**src/rtl/gather_rt_lookup_arbiter_pkg.sv**
```systemverilog
// Shared sizing and types for the gather route-table lookup arbiter.
// Table depth and candidate-VC width follow ROUTE_TABLE_DEPTH / CN when the build defines them.
`ifndef ROUTE_TABLE_DEPTH
`define ROUTE_TABLE_DEPTH 32
`endif
`ifndef CN
`define CN 4
`endif

package gather_rt_pkg;
  localparam int RT_IDW   = 10;
  localparam int RT_NPORT = 5;
  localparam int RT_DEPTH = `ROUTE_TABLE_DEPTH;
  localparam int RT_CN    = `CN;

  typedef struct packed {
    logic              valid;
    logic [RT_CN-1:0]  vc;
    logic [RT_IDW-1:0] id;
  } rt_entry_t;

  typedef enum logic [1:0] {IDLE, SCAN, RESP} fsm_t;
endpackage

```
**src/rtl/gather_rt_lookup_arbiter_rr_arbiter.sv**
```systemverilog
// Round-robin arbiter: one-hot grant to the first requester at or after the pointer.
// The pointer moves past the winner only when a grant is actually issued.
module rr_arbiter #(
  parameter int N  = 5,
  parameter int PW = $clog2(N)
) (
  input  logic          clk,
  input  logic          rst,
  input  logic [N-1:0]  req,
  input  logic          en,
  output logic [N-1:0]  gnt,
  output logic [PW-1:0] gnt_idx
);
  logic [PW-1:0] ptr_q, ptr_d;
  int            p;

  always_comb begin
    gnt     = '0;
    gnt_idx = '0;
    ptr_d   = ptr_q;
    p       = 0;
    // Walk offsets from the far end so the nearest requester is written last.
    for (int i = N - 1; i >= 0; i--) begin
      p = int'(ptr_q) + i;
      if (p >= N) p = p - N;
      if (en && req[p]) begin
        gnt      = '0;
        gnt[p]   = 1'b1;
        gnt_idx  = PW'(p);
        ptr_d    = (p == N - 1) ? '0 : PW'(p + 1);
      end
    end
  end

  always_ff @(posedge clk) begin
    if (rst) ptr_q <= '0;
    else     ptr_q <= ptr_d;
  end
endmodule

```
**src/rtl/gather_rt_lookup_arbiter.sv**
```systemverilog
// Multi-port gather route-table lookup: RR grant, linear scan FSM, runtime table writes.
// Optional last-hit cache enabled by GATHER_RT_LAST_HIT_CACHE_EN.
module gather_rt_lookup_arbiter
  import gather_rt_pkg::*;
#(
  parameter int NPORT = RT_NPORT,
  parameter int DEPTH = RT_DEPTH,
  parameter int CN    = RT_CN,
  parameter int IDW   = RT_IDW
) (
  input  logic                     clk,
  input  logic                     rst,
  input  logic [NPORT-1:0]         req_valid,
  input  logic [NPORT*IDW-1:0]     req_stream_id,
  output logic [NPORT-1:0]         req_ready,
  output logic                     resp_valid,
  output logic [$clog2(NPORT)-1:0] resp_port,
  output logic [CN-1:0]            resp_vc,
  output logic                     resp_miss,
  input  logic                     resp_ready,
  input  logic                     cfg_we,
  input  logic [$clog2(DEPTH)-1:0] cfg_addr,
  input  logic                     cfg_entry_valid,
  input  logic [IDW-1:0]           cfg_id,
  input  logic [CN-1:0]            cfg_vc,
  output logic                     cfg_ready
);
  localparam int PW = $clog2(NPORT);
  localparam int AW = $clog2(DEPTH);

  fsm_t          state_q, state_d;
  rt_entry_t     tbl_q [DEPTH];
  rt_entry_t     tbl_d [DEPTH];
  logic [AW-1:0] idx_q, idx_d;
  logic [IDW-1:0] id_q, id_d;
  logic [PW-1:0] port_q, port_d;
  logic [CN-1:0] vc_q, vc_d;
  logic          miss_q, miss_d;

  logic [NPORT-1:0] gnt;
  logic [PW-1:0]    gnt_idx;
  logic             arb_en, tbl_we, hit, cache_hit;
  logic [CN-1:0]    cache_vc;
  rt_entry_t        cur;

  // Writes own the IDLE cycle; a grant is only offered when no write is pending.
  assign tbl_we = (state_q == IDLE) && cfg_we;
  assign arb_en = (state_q == IDLE) && !cfg_we && !rst;
  assign cur    = tbl_q[idx_q];
  assign hit    = cur.valid && (cur.id == id_q);

  rr_arbiter #(.N(NPORT), .PW(PW)) u_arb (
    .clk     (clk),
    .rst     (rst),
    .req     (req_valid),
    .en      (arb_en),
    .gnt     (gnt),
    .gnt_idx (gnt_idx)
  );

`ifdef GATHER_RT_LAST_HIT_CACHE_EN
  rt_entry_t cache_q, cache_d;

  // Checked on the first scan cycle so the grant path stays free of the compare.
  assign cache_hit = cache_q.valid && (cache_q.id == id_q) && (idx_q == '0);
  assign cache_vc  = cache_q.vc;

  always_comb begin
    cache_d = cache_q;
    if (tbl_we) cache_d.valid = 1'b0;
    else if ((state_q == SCAN) && hit && !cache_hit)
      cache_d = '{valid: 1'b1, vc: cur.vc, id: id_q};
  end

  always_ff @(posedge clk) begin
    if (rst) cache_q <= '0;
    else     cache_q <= cache_d;
  end
`else
  assign cache_hit = 1'b0;
  assign cache_vc  = '0;
`endif

  always_comb begin
    state_d = state_q;
    idx_d   = idx_q;
    id_d    = id_q;
    port_d  = port_q;
    vc_d    = vc_q;
    miss_d  = miss_q;
    tbl_d   = tbl_q;
    if (tbl_we) tbl_d[cfg_addr] = '{valid: cfg_entry_valid, vc: cfg_vc, id: cfg_id};
    case (state_q)
      IDLE: if (|gnt) begin
        id_d    = req_stream_id[gnt_idx*IDW +: IDW];
        port_d  = gnt_idx;
        idx_d   = '0;
        state_d = SCAN;
      end
      SCAN: begin
        if (cache_hit) begin
          vc_d    = cache_vc;
          miss_d  = 1'b0;
          state_d = RESP;
        end else if (hit) begin
          vc_d    = cur.vc;
          miss_d  = 1'b0;
          state_d = RESP;
        end else if (idx_q == AW'(DEPTH - 1)) begin
          vc_d    = '0;
          miss_d  = 1'b1;
          state_d = RESP;
        end else begin
          idx_d = idx_q + 1'b1;
        end
      end
      RESP:    if (resp_ready) state_d = IDLE;
      default: state_d = IDLE;
    endcase
  end

  always_ff @(posedge clk) begin
    if (rst) begin
      state_q <= IDLE;
      idx_q   <= '0;
      id_q    <= '0;
      port_q  <= '0;
      vc_q    <= '0;
      miss_q  <= 1'b0;
      for (int i = 0; i < DEPTH; i++) tbl_q[i].valid <= 1'b0;
    end else begin
      state_q <= state_d;
      idx_q   <= idx_d;
      id_q    <= id_d;
      port_q  <= port_d;
      vc_q    <= vc_d;
      miss_q  <= miss_d;
      tbl_q   <= tbl_d;
    end
  end

  assign req_ready  = gnt;
  assign resp_valid = (state_q == RESP);
  assign resp_port  = port_q;
  assign resp_vc    = vc_q;
  assign resp_miss  = miss_q;
  assign cfg_ready  = (state_q == IDLE);
endmodule

```
**config.mk**
```make
export PLATFORM = asap7
export DESIGN_NAME = gather_rt_lookup_arbiter
export DESIGN_NICKNAME = d
export VERILOG_FILES = /design/src/rtl/gather_rt_lookup_arbiter_pkg.sv /design/src/rtl/gather_rt_lookup_arbiter_rr_arbiter.sv /design/src/rtl/gather_rt_lookup_arbiter.sv
export SDC_FILE = /design/constraint.sdc
export NUM_CORES = 1
export LEC_CHECK = 0
export ABC_CLOCK_PERIOD_IN_PS = 1030
export BUFFER_PORTS_ARGS = -buffer_cell BUFx2_ASAP7_75t_R
export CORE_MARGIN = 0.75
export CORE_UTILIZATION = 49
export CORNER = WC
export CTS_CLUSTER_SIZE = 28
export DETAILED_ROUTE_END_ITERATION = 16
export GPL_ROUTABILITY_DRIVEN = 0
export GPL_TIMING_DRIVEN = 0
export HOLD_SLACK_MARGIN = 2.0
export MAX_ROUTING_LAYER = M5
export PLACE_DENSITY = 0.68
export SYNTH_ARGS = -nofsm -noshare
export SYNTH_HDL_FRONTEND = slang
export SYNTH_SLANG_ARGS = --single-unit
```
**constraint.sdc**
```tcl
# times in ps, capacitances in fF
create_clock -name clk -period 1030 [get_ports clk]
set_clock_uncertainty 15 [all_clocks]
set_input_delay 0 -clock clk [delete_from_list [all_inputs] [get_ports clk]]
set_output_delay 0 -clock clk [all_outputs]
set_load 2 [all_outputs]
```
==> run_results.csv, run 1 <==
group,metric,value,unit
grt,grt_max_degree,24,
power_and_ir_drop,leakagePower,5272,nW
sta,slew_headroom,0.3228,
power_and_ir_drop,power_frac_seq,0.397,
cts,cts_buffer_depth,3,
power_and_ir_drop,clkPwrFrac,0.186,
logic_synthesis,synth_nets,3104,
sta,finalSetupViolations,0,
power_and_ir_drop,power_density,4768,nW/um^2
floorplanning,dieArea,853.2,um^2
grt,grt_pass1_vias,26438,
sta,clock.fmax,1062,MHz
sta,slew_violations,0,
logic_synthesis,synthCells,3025,
cts,postCtsSetupBuffers,0,
critical_path,crit_fanout,10,
logic_synthesis,yosys_register_bits,508,
route,drtPass1Iterations,4,
sta,layout_setup_ws,88.03,ps
floorplanning,io_pins,94,
place,place_ws,145.7,ps
outcome,status,"completed",
power_and_ir_drop,power.share.switching,0.3271,
route,remaining_drc_errors,0,
cts,cts_root_buf,"BUFx8",
min_path,hold_path.class,"in -> reg",
power_and_ir_drop,p_int,1.348,mW
power_and_ir_drop,p_switching,657.5,uW
grt,grtUsageTotal,0.2073,
cts,cts_resized,0,
floorplanning,core,762.9,um^2
logic_synthesis,ys_warn_count,1,
final_layout,syn_to_final_growth,12.06,%
route,wl,11710,um
cts,clk_latency,156,ps
place,io_buffers,89,
critical_path,critical_path_arrival,1056,ps
logic_synthesis,syn_avg_cell_area,0.1244,um^2
final_layout,n_fill_cell,3927,
logic_synthesis,synthFlopType,"DFFHQNx1",
logic_synthesis,async_reset_ff_frac,0,
cts,clock_sinks,508,
floorplanning,start_util,0.4932,
final_layout,layout_commonest_cell,"BUFx2",
critical_path,setup.worst_path.class,"reg -> reg",
route,viasPerCell,8.451,
critical_path,cp-end-kind,"flip-flop",
final_layout,antenna_cells,0,
floorplanning,die_h,29.21,um
route,drt_first_iter_violations,800,
logic_synthesis,yosysSeqAreaShare,0.3937,
place,dpl.hpwl,8395,um
logic_synthesis,netlist_area,376.3,um^2
sta,fin_crit,942.0,ps
final_layout,layout.nets,3463,
critical_path,crit_required,1144,ps
sta,setup_tns,0,ps
cts,path_clk_slew,26,ps
final_layout,final_cell_mix,"BUFx2, AO21x1, DFFHQNx1",
route,vias,30966,
route,wl_per_cell,3.197,um
cts,cts_buffers,30,
grt,grt-ovfl-total,0,
floorplanning,die-width,29.21,um
power_and_ir_drop,ir_drop,1931,uV
run,maxCapViolations,0,
final_layout,drive_gt1_frac,0.3451,
sta,hold_viol,0,
power_and_ir_drop,comb_power_share,0.417,
route,postRouteAntennaNets,0,
logic_synthesis,synth.distinct_cells,39,
cts,htree_levels,1,
grt,grt_pass1_wl,16640,um
sta,rsz0062_at_grt,"false",
floorplanning,rows,102,
critical_path,worst_setup_path_start_kind,"flip-flop",
cts,cts_tree,"built",
sta,finalCritPeriodShare,0.9145,
sta,tightest_slew,216.7,ps
[synth_stat cells, types with 3 or more instances]
master    number  area [um^2]
AO31x2        10        2.333
AO22x1        48        6.299
NAND2x1      263        23.01
AO32x1        10        1.166
AO33x2         5       0.7290
BUFx6f         5       0.7290
OR5x1          4       0.4666
BUFx2        281        20.48
AND4x1        15        1.531
NAND3x1        5       0.8019
NOR2x1       387        33.85
AND2x2       160        14.00
OR2x2         27        2.362
AND3x1        86        7.523
OR4x1         18        1.837
AOI211x1      19        3.324
OA21x2       135        13.78
AND5x1         4       0.4666
NOR3x1         3       0.4811
DFFHQNx1     508        148.1
INVx1        142        6.211
AO21x1       519        45.40
AOI21x1       15        1.750
AO221x1       14        2.041
OAI21x1       43        5.016
OA211x2      143        16.68
OR3x1        114        9.973
AOI22x1       12        1.750
BUFx3         12        1.050
AO211x2        3       0.6998
[power by group through the flow]
stage	clock [mW]	combinational [mW]	sequential, mW
floorplan	0	0.646	0.800
global placement	0	0.746	0.810
detailed placement	0	0.753	0.811
CTS	0.372	0.822	0.796
global route	0.385	0.868	0.804
finish	0.374	0.839	0.797
[worst paths after layout]
check,startpoint,endpoint,slack (ps),depth (start not counted)
setup / recovery,state_q[1],id_q[3],88,21
hold / removal,cfg_id[7],tbl_q[67],9,7
setup reg to reg,state_q[1],id_q[3],88,21
hold reg to reg,tbl_q[449],tbl_q[449],82,2
[critical path, stage by stage, from the launching register on]
cell	delay, ps
DFFHQNx1	101
NAND2x1	41
INVx1	44
AND3x1	45
BUFx2	50
OAI21x1	32
AO21x1	38
BUFx2	46
AND3x1	40
AO221x1	57
OAI21x1	38
BUFx2	66
BUFx3	63
NAND2x1	18
BUFx2	32
AO31x2	30
BUFx2	28
BUFx2	29
OAI21x1	17
BUFx2	31
BUFx2	25
BUFx2	24
[cells by family after synthesis]
family / count (synthesis) / share of synthesized area
AOI/OAI and AO/OA: 986 / 0.2730
xor gates and xnor gates: 2 / 0.0008525
adders and majority gates: 2 / 0.0006975
buffers and inverters: 441 / 0.07583
DFF: 508 / 0.3937
and+or+nand+nor: 1086 / 0.2559
[cell type report]
class / instances / area (um^2) / share of cell area
Buffer: 298 / 22.26 / 0.05280
Multi-Input combinational cell: 2076 / 199.6 / 0.4734
Tap cell: 256 / 7.465 / 0.01770
Sequential cell: 508 / 148.1 / 0.3513
Clock inverter: 12 / 2.172 / 0.005152
Clock buffer: 44 / 11.90 / 0.02822
Inverter: 143 / 6.269 / 0.01487
Timing Repair Buffer: 327 / 23.84 / 0.05654
[per-stage QoR]
stage / hold WS [ps] / std cells / utilization / total power, mW / area, um^2
final: 8.938 / 3664 / 0.5527 / 2.010 / 421.6
after global routing: 3.338 / 3664 / 0.5527 / 2.057 / 421.6
after CTS: 2.589 / 3664 / 0.5527 / 1.990 / 421.6
after detailed placement: 21.97 / 3370 / 0.5115 / 1.564 / 390.2
after global placement: 22.01 / 3370 / 0.5115 / 1.556 / 390.2
after floorplan: -7.155 / 3025 / - / 1.445 / 376.3
[routing by layer]
metal	vias up	GRT usage	routed length, um	part of all wire
M1	10975	-	-	-
M2	17256	0.3848	4323	0.37
M3	2572	0.3379	5795	0.49
M4	163	0.02941	1409	0.12
M5	0	0.01791	185	0.016
M6	0	-	0	0
M7	-	-	0	0
[timing repair]
item                                    CTS  global route
endpoints found under the setup margin    0             0
hold buffers                            238             0
endpoints found under the hold margin   495             0
[registers in the layout, summed over array words and instances (netlist names)]
name         cells
state_q          2
resp_miss        1
resp_vc          4
idx_q            5
resp_port        3
tbl_q          480
id_q            10
u_arb.ptr_q      3
(Power assumes the default switching activity.)
==> run 2, diff against run 1 <==
==> constraint.sdc (replaced) <==
# times in ps, capacitances in fF
create_clock -name clk -period 1030 [get_ports clk]
set_clock_uncertainty 15 [all_clocks]
set_input_delay 206 -clock clk [delete_from_list [all_inputs] [get_ports clk]]
set_output_delay 206 -clock clk [all_outputs]
set_load 2 [all_outputs]
==> run_results.csv, run 2 (synthesis gave the netlist of run 1 again) <==
group,metric,value,unit
outcome,status,"completed",
floorplanning,die-width,29.21,um
power_and_ir_drop,power_density,4795,nW/um^2
critical_path,r2r_cells,11,
cts,cts_buffers,30,
cts,path_clk_slew,28,ps
cts,clock_sinks,508,
grt,grt_pass1_vias,25081,
sta,rsz0062_at_grt,"false",
grt,grt-ovfl-total,0,
sta,slew_headroom,0.3193,
place,dpl.hpwl,8395,um
sta,clock.fmax,998.8,MHz
cts,clk_latency,155,ps
sta,layout_setup_ws,28.82,ps
critical_path,crit_fanout,10,
critical_path,crit_required,809,ps
final_layout,syn_to_final_growth,7.626,%
final_layout,layout.nets,3232,
place,place_ws,6.131,ps
route,wl_per_cell,3.330,um
grt,grtUsageTotal,0.2018,
critical_path,path_buf_inv,4,
route,drt_first_iter_violations,817,
run,maxCapViolations,0,
final_layout,top_register,"tbl_q",
final_layout,antenna_cells,0,
floorplanning,rows,102,
place,place_inst,3370,
floorplanning,io_pins,94,
place,io_buffers,89,
final_layout,final_cell_mix,"AO21x1, DFFHQNx1, NOR2x1",
grt,grt_max_degree,24,
power_and_ir_drop,leakagePower,5038,nW
final_layout,ff_latch_area,148.1,um^2
critical_path,cp_num_cells,14,
critical_path,critical_path_arrival,780,ps
power_and_ir_drop,ir_drop,1945,uV
grt,grt_pass1_wl,16120,um
critical_path,slowest_delay,100,ps
final_layout,reg_top3,"tbl_q: 480 flops, id_q: 10 flops, idx_q: 5 flops",
final_layout,drive_gt1_frac,0.2987,
cts,cts_buffer_depth,3,
sta,finalCritPeriodShare,0.9720,
route,vias,29699,
sta,fin_crit,1001,ps
critical_path,cp_cell_sequence,"NAND2x2, INVx2, AND3x1, BUFx2, OAI21x1, AO21x1, BUFx2, AND3x1, OAI21x1, AOI21x1, AO21x1, AO32x1, AND2x2, BUFx2",
critical_path,slowest_stage,"DFFHQNx1",
sta,slew_violations,0,
sta,finalSetupViolations,0,
critical_path,crit_family,"compound AO/OA/AOI/OAI gates",
critical_path,worst_setup_path_start_kind,"flip-flop",
floorplanning,core,762.9,um^2
route,postRouteAntennaNets,0,
floorplanning,die_h,29.21,um
route,viasPerCell,8.651,
cts,cts_hold_buf,0,
final_layout,multi_input_area,199.7,um^2
critical_path,cp_common_cell,"BUFx2",
floorplanning,start_util,0.4932,
route,wl,11430,um
cts,cts_tree,"built",
floorplanning,dieArea,853.2,um^2
final_layout,n_fill_cell,3948,
min_path,hold_path.class,"in -> reg",
final_layout,largest_reg_flops,480,
min_path,min_path_cells,3,
route,remaining_drc_errors,0,
critical_path,setup.worst_path.class,"reg -> out",
sta,hold_viol,0,
route,drtPass1Iterations,4,
final_layout,fin_cells,3433,
cts,cts_root_buf,"BUFx8",
sta,tightest_slew,217.8,ps
cts,htree_levels,1,
critical_path,cp-end-kind,"output pin",
final_layout,layout_commonest_cell,"AO21x1",
critical_path,r2r_slack,109,ps
sta,setup_tns,0,ps
==> run 2: changes by cell type in the layout (fill, tap and decap cells not counted), sizes merged <==
| cell | delta |
|---|---|
| BUF | -231 |
==> run 2: final timing paths <==
path	from	to
setup reg to reg	idx_q[2]	resp_vc[2]
setup / recovery	state_q[0]	req_ready[3]
hold reg to reg	tbl_q[449]	tbl_q[449]
hold / removal	req_stream_id[40]	id_q[0]
==> run 2: worst min-delay path, stage by stage <==
cell	delay, ps
BUFx2	24
AOI22x1	15
OAI21x1	12
==> run 2: metal layers <==
| metal | vias to the layer above | global-route usage | wire length, um |
|---|---|---|---|
| M1 | 10513 | - | - |
| M2 | 16505 | 0.3784 | 4229 |
| M3 | 2514 | 0.3252 | 5586 |
| M4 | 167 | 0.02977 | 1432 |
| M5 | 0 | 0.01678 | 182 |
| M6 | 0 | - | 0 |
| M7 | - | - | 0 |
==> run 2: final cells by class <==
| type | count | share of cell area |
|---|---|---|
| plain buffers | 297 | 0.05487 |
| multi-input cells | 2076 | 0.4930 |
| well taps | 256 | 0.01843 |
| repair buffers | 97 | 0.01753 |
| clock buffers | 44 | 0.02938 |
| clock inverters | 12 | 0.005365 |
| inverters | 143 | 0.01559 |
| flip-flops and latches | 508 | 0.3658 |
==> run 2: stage by stage <==
stage / utilization / instance area [um^2] / power (mW) / hold slack, ps
floorplan: - / 376.3 / 1.445 / 79.06
CTS: 0.5304 / 404.6 / 1.926 / 64.72
global placement: 0.5115 / 390.2 / 1.556 / 81.18
global route: 0.5308 / 405.0 / 1.987 / 63.64
detailed placement: 0.5115 / 390.2 / 1.564 / 81.58
finish: 0.5308 / 405.0 / 1.942 / 70.19
==> run 2: power breakdown <==
group / leakage (nW) / internal [mW] / switching (mW)
clock: 280 / 0.199 / 0.175
combinational: 3110 / 0.401 / 0.367
sequential: 1640 / 0.700 / 0.0954
==> run 2: repair_timing <==
| item | in CTS | in global routing |
|---|---|---|
| setup endpoints to repair | 2 | 2 |
| pin swaps | 1 | 1 |
| setup buffers | 4 | 4 |
| gates resized for setup | 3 | 3 |
| hold endpoints to repair | 0 | 0 |
==> run 3, diff against run 2 <==
--- a/config.mk
+++ b/config.mk
@@ -7,6 +7,8 @@
 export LEC_CHECK = 0
 export ABC_CLOCK_PERIOD_IN_PS = 1030
 export BUFFER_PORTS_ARGS = -buffer_cell BUFx2_ASAP7_75t_R
+export CELL_PAD_IN_SITES_DETAIL_PLACEMENT = 0
+export CELL_PAD_IN_SITES_GLOBAL_PLACEMENT = 1
 export CORE_MARGIN = 0.75
 export CORE_UTILIZATION = 49
 export CORNER = WC
@@ -16,7 +18,7 @@
 export GPL_TIMING_DRIVEN = 0
 export HOLD_SLACK_MARGIN = 2.0
 export MAX_ROUTING_LAYER = M5
-export PLACE_DENSITY = 0.68
+export PLACE_DENSITY = 0.88
 export SYNTH_ARGS = -nofsm -noshare
 export SYNTH_HDL_FRONTEND = slang
 export SYNTH_SLANG_ARGS = --single-unit
==> run_results.csv, run 3 (synthesis gave the netlist of run 1 again) <==
group,metric,value,unit
grt,grt_pass1_vias,25244,
route,postRouteAntennaNets,0,
critical_path,worst_setup_path_start_kind,"flip-flop",
critical_path,cp-end-kind,"output pin",
sta,hold_viol,0,
route,viasPerCell,8.487,
place,dpl.hpwl,8176,um
grt,grt_pass1_wl,15640,um
final_layout,layout_commonest_cell,"AO21x1",
route,wl,10960,um
critical_path,cp_cell_sequence,"BUFx2, INVx1, BUFx3, OR4x1, AND2x2, OA21x2, BUFx3, OA21x2, AO21x1, AO32x1, AO32x1, AND2x2, BUFx2",
cts,cts_buffers,30,
route,wl_per_cell,3.189,um
floorplanning,rows,102,
power_and_ir_drop,leakagePower,5077,nW
place,dpl_cell_area,390.2,um^2
sta,tightest_slew,213.0,ps
final_layout,design_area,405.9,um^2
sta,rsz0062_at_grt,"false",
critical_path,path_buf_inv,5,
run,maxCapViolations,0,
floorplanning,io_pins,94,
route,remaining_drc_errors,0,
critical_path,crit_required,809,ps
cts,path_clk_slew,26,ps
final_layout,layout.nets,3238,
power_and_ir_drop,ir_drop,2075,uV
route,vias,29161,
place,io_buffers,89,
outcome,status,"completed",
sta,finalSetupViolations,0,
floorplanning,die_h,29.21,um
final_layout,syn_to_final_growth,7.874,%
min_path,hold_path.class,"in -> reg",
final_layout,reg_top3,"tbl_q: 480 flops, id_q: 10 flops, idx_q: 5 flops",
sta,clock.fmax,997.2,MHz
cts,cts_root_buf,"BUFx8",
grt,grt-ovfl-total,0,
final_layout,ff_latch_area,148.1,um^2
sta,slew_violations,0,
final_layout,multi_input_area,199.7,um^2
cts,clk_latency,154,ps
final_layout,n_fill_cell,3871,
sta,slew_headroom,0.3343,
floorplanning,start_util,0.4932,
cts,cts_hold_buf,0,
grt,grt_max_degree,24,
sta,fin_crit,1003,ps
power_and_ir_drop,power,1.967,mW
cts,clock_sinks,508,
grt,grtUsageTotal,0.1940,
route,drt_first_iter_violations,684,
route,drtPass1Iterations,4,
cts,cts_buffer_depth,3,
critical_path,critical_path_arrival,782,ps
final_layout,largest_reg_flops,480,
final_layout,drive_gt1_frac,0.2994,
floorplanning,die-width,29.21,um
critical_path,slowest_stage,"DFFHQNx1",
power_and_ir_drop,power_density,4846,nW/um^2
final_layout,final_cell_mix,"AO21x1, DFFHQNx1, NOR2x1",
sta,finalCritPeriodShare,0.9736,
critical_path,crit_fanout,10,
final_layout,antenna_cells,0,
critical_path,slowest_delay,75,ps
floorplanning,dieArea,853.2,um^2
floorplanning,core,762.9,um^2
critical_path,crit_family,"compound AO/OA/AOI/OAI gates",
critical_path,setup.worst_path.class,"reg -> out",
cts,htree_levels,1,
final_layout,top_register,"tbl_q",
cts,cts_tree,"built",
-- run 3: changes by cell type in the layout (fill, tap and decap cells not counted), sizes merged --
cell	delta
CKINVDC	-3
INV	-3
BUF	+9
-- run 3: layout make-up --
class	count	area share
clock buffers	47	0.03351
repair buffers	103	0.01857
multi-input cells	2076	0.4919
inverters	143	0.01555
clock inverters	6	0.002371
flip-flops and latches	508	0.3650
well taps	256	0.01839
plain buffers	297	0.05474
-- run 3: power by group --
part | internal (mW) | switching (mW)
combinational | 0.402 | 0.370
clock | 0.225 | 0.168
sequential | 0.700 | 0.0956
-- run 3: path summary, 6_finish.rpt --
kind	end	start	cells after the start	slack [ps]
max	req_ready[3]	u_arb.ptr_q[2]	13	27
min	id_q[2]	req_stream_id[42]	3	70
max reg2reg	idx_q[2]	idx_q[2]	12	167
min reg2reg	tbl_q[470]	tbl_q[470]	2	82
-- run 3: worst register-to-register path, stage by stage (launching register included) --
cell and delay (ps):
DFFHQNx1 94, BUFx2 77, NOR2x1 69, BUFx2 78, AO22x1 62, OR4x1 70
AO33x2 71, AO31x2 33, OR5x1 76, OR4x1 87, AO21x1 44, OA211x2 55
BUFx2 31
-- run 3: metrics by stage --
stage,setup WS [ps],TNS [ps],instances,util,hold WS (ps)
floorplan,108.5,0,3025,-,79.06
global placement,11.68,0,3370,0.5115,81.09
detailed placement,4.564,0,3370,0.5115,81.09
CTS,-13.04,-13.04,3424,0.5308,66.88
global route,2.333,0,3436,0.5320,64.12
finish,27.15,0,3436,0.5320,69.90
-- run 3: what timing repair did --
item	4_1_cts	5_1_grt
endpoints found under the setup margin	2	2
setup buffers	2	12
gates resized for setup	3	3
pin swaps	1	1
cloned	0	0
-- run 3: metal layers --
layer / GRT usage / routed length [um]
M2: 0.3499 / 3946
M3: 0.3113 / 5308
M4: 0.03512 / 1411
M5: 0.02663 / 289
M6: - / 0
M7: - / 0
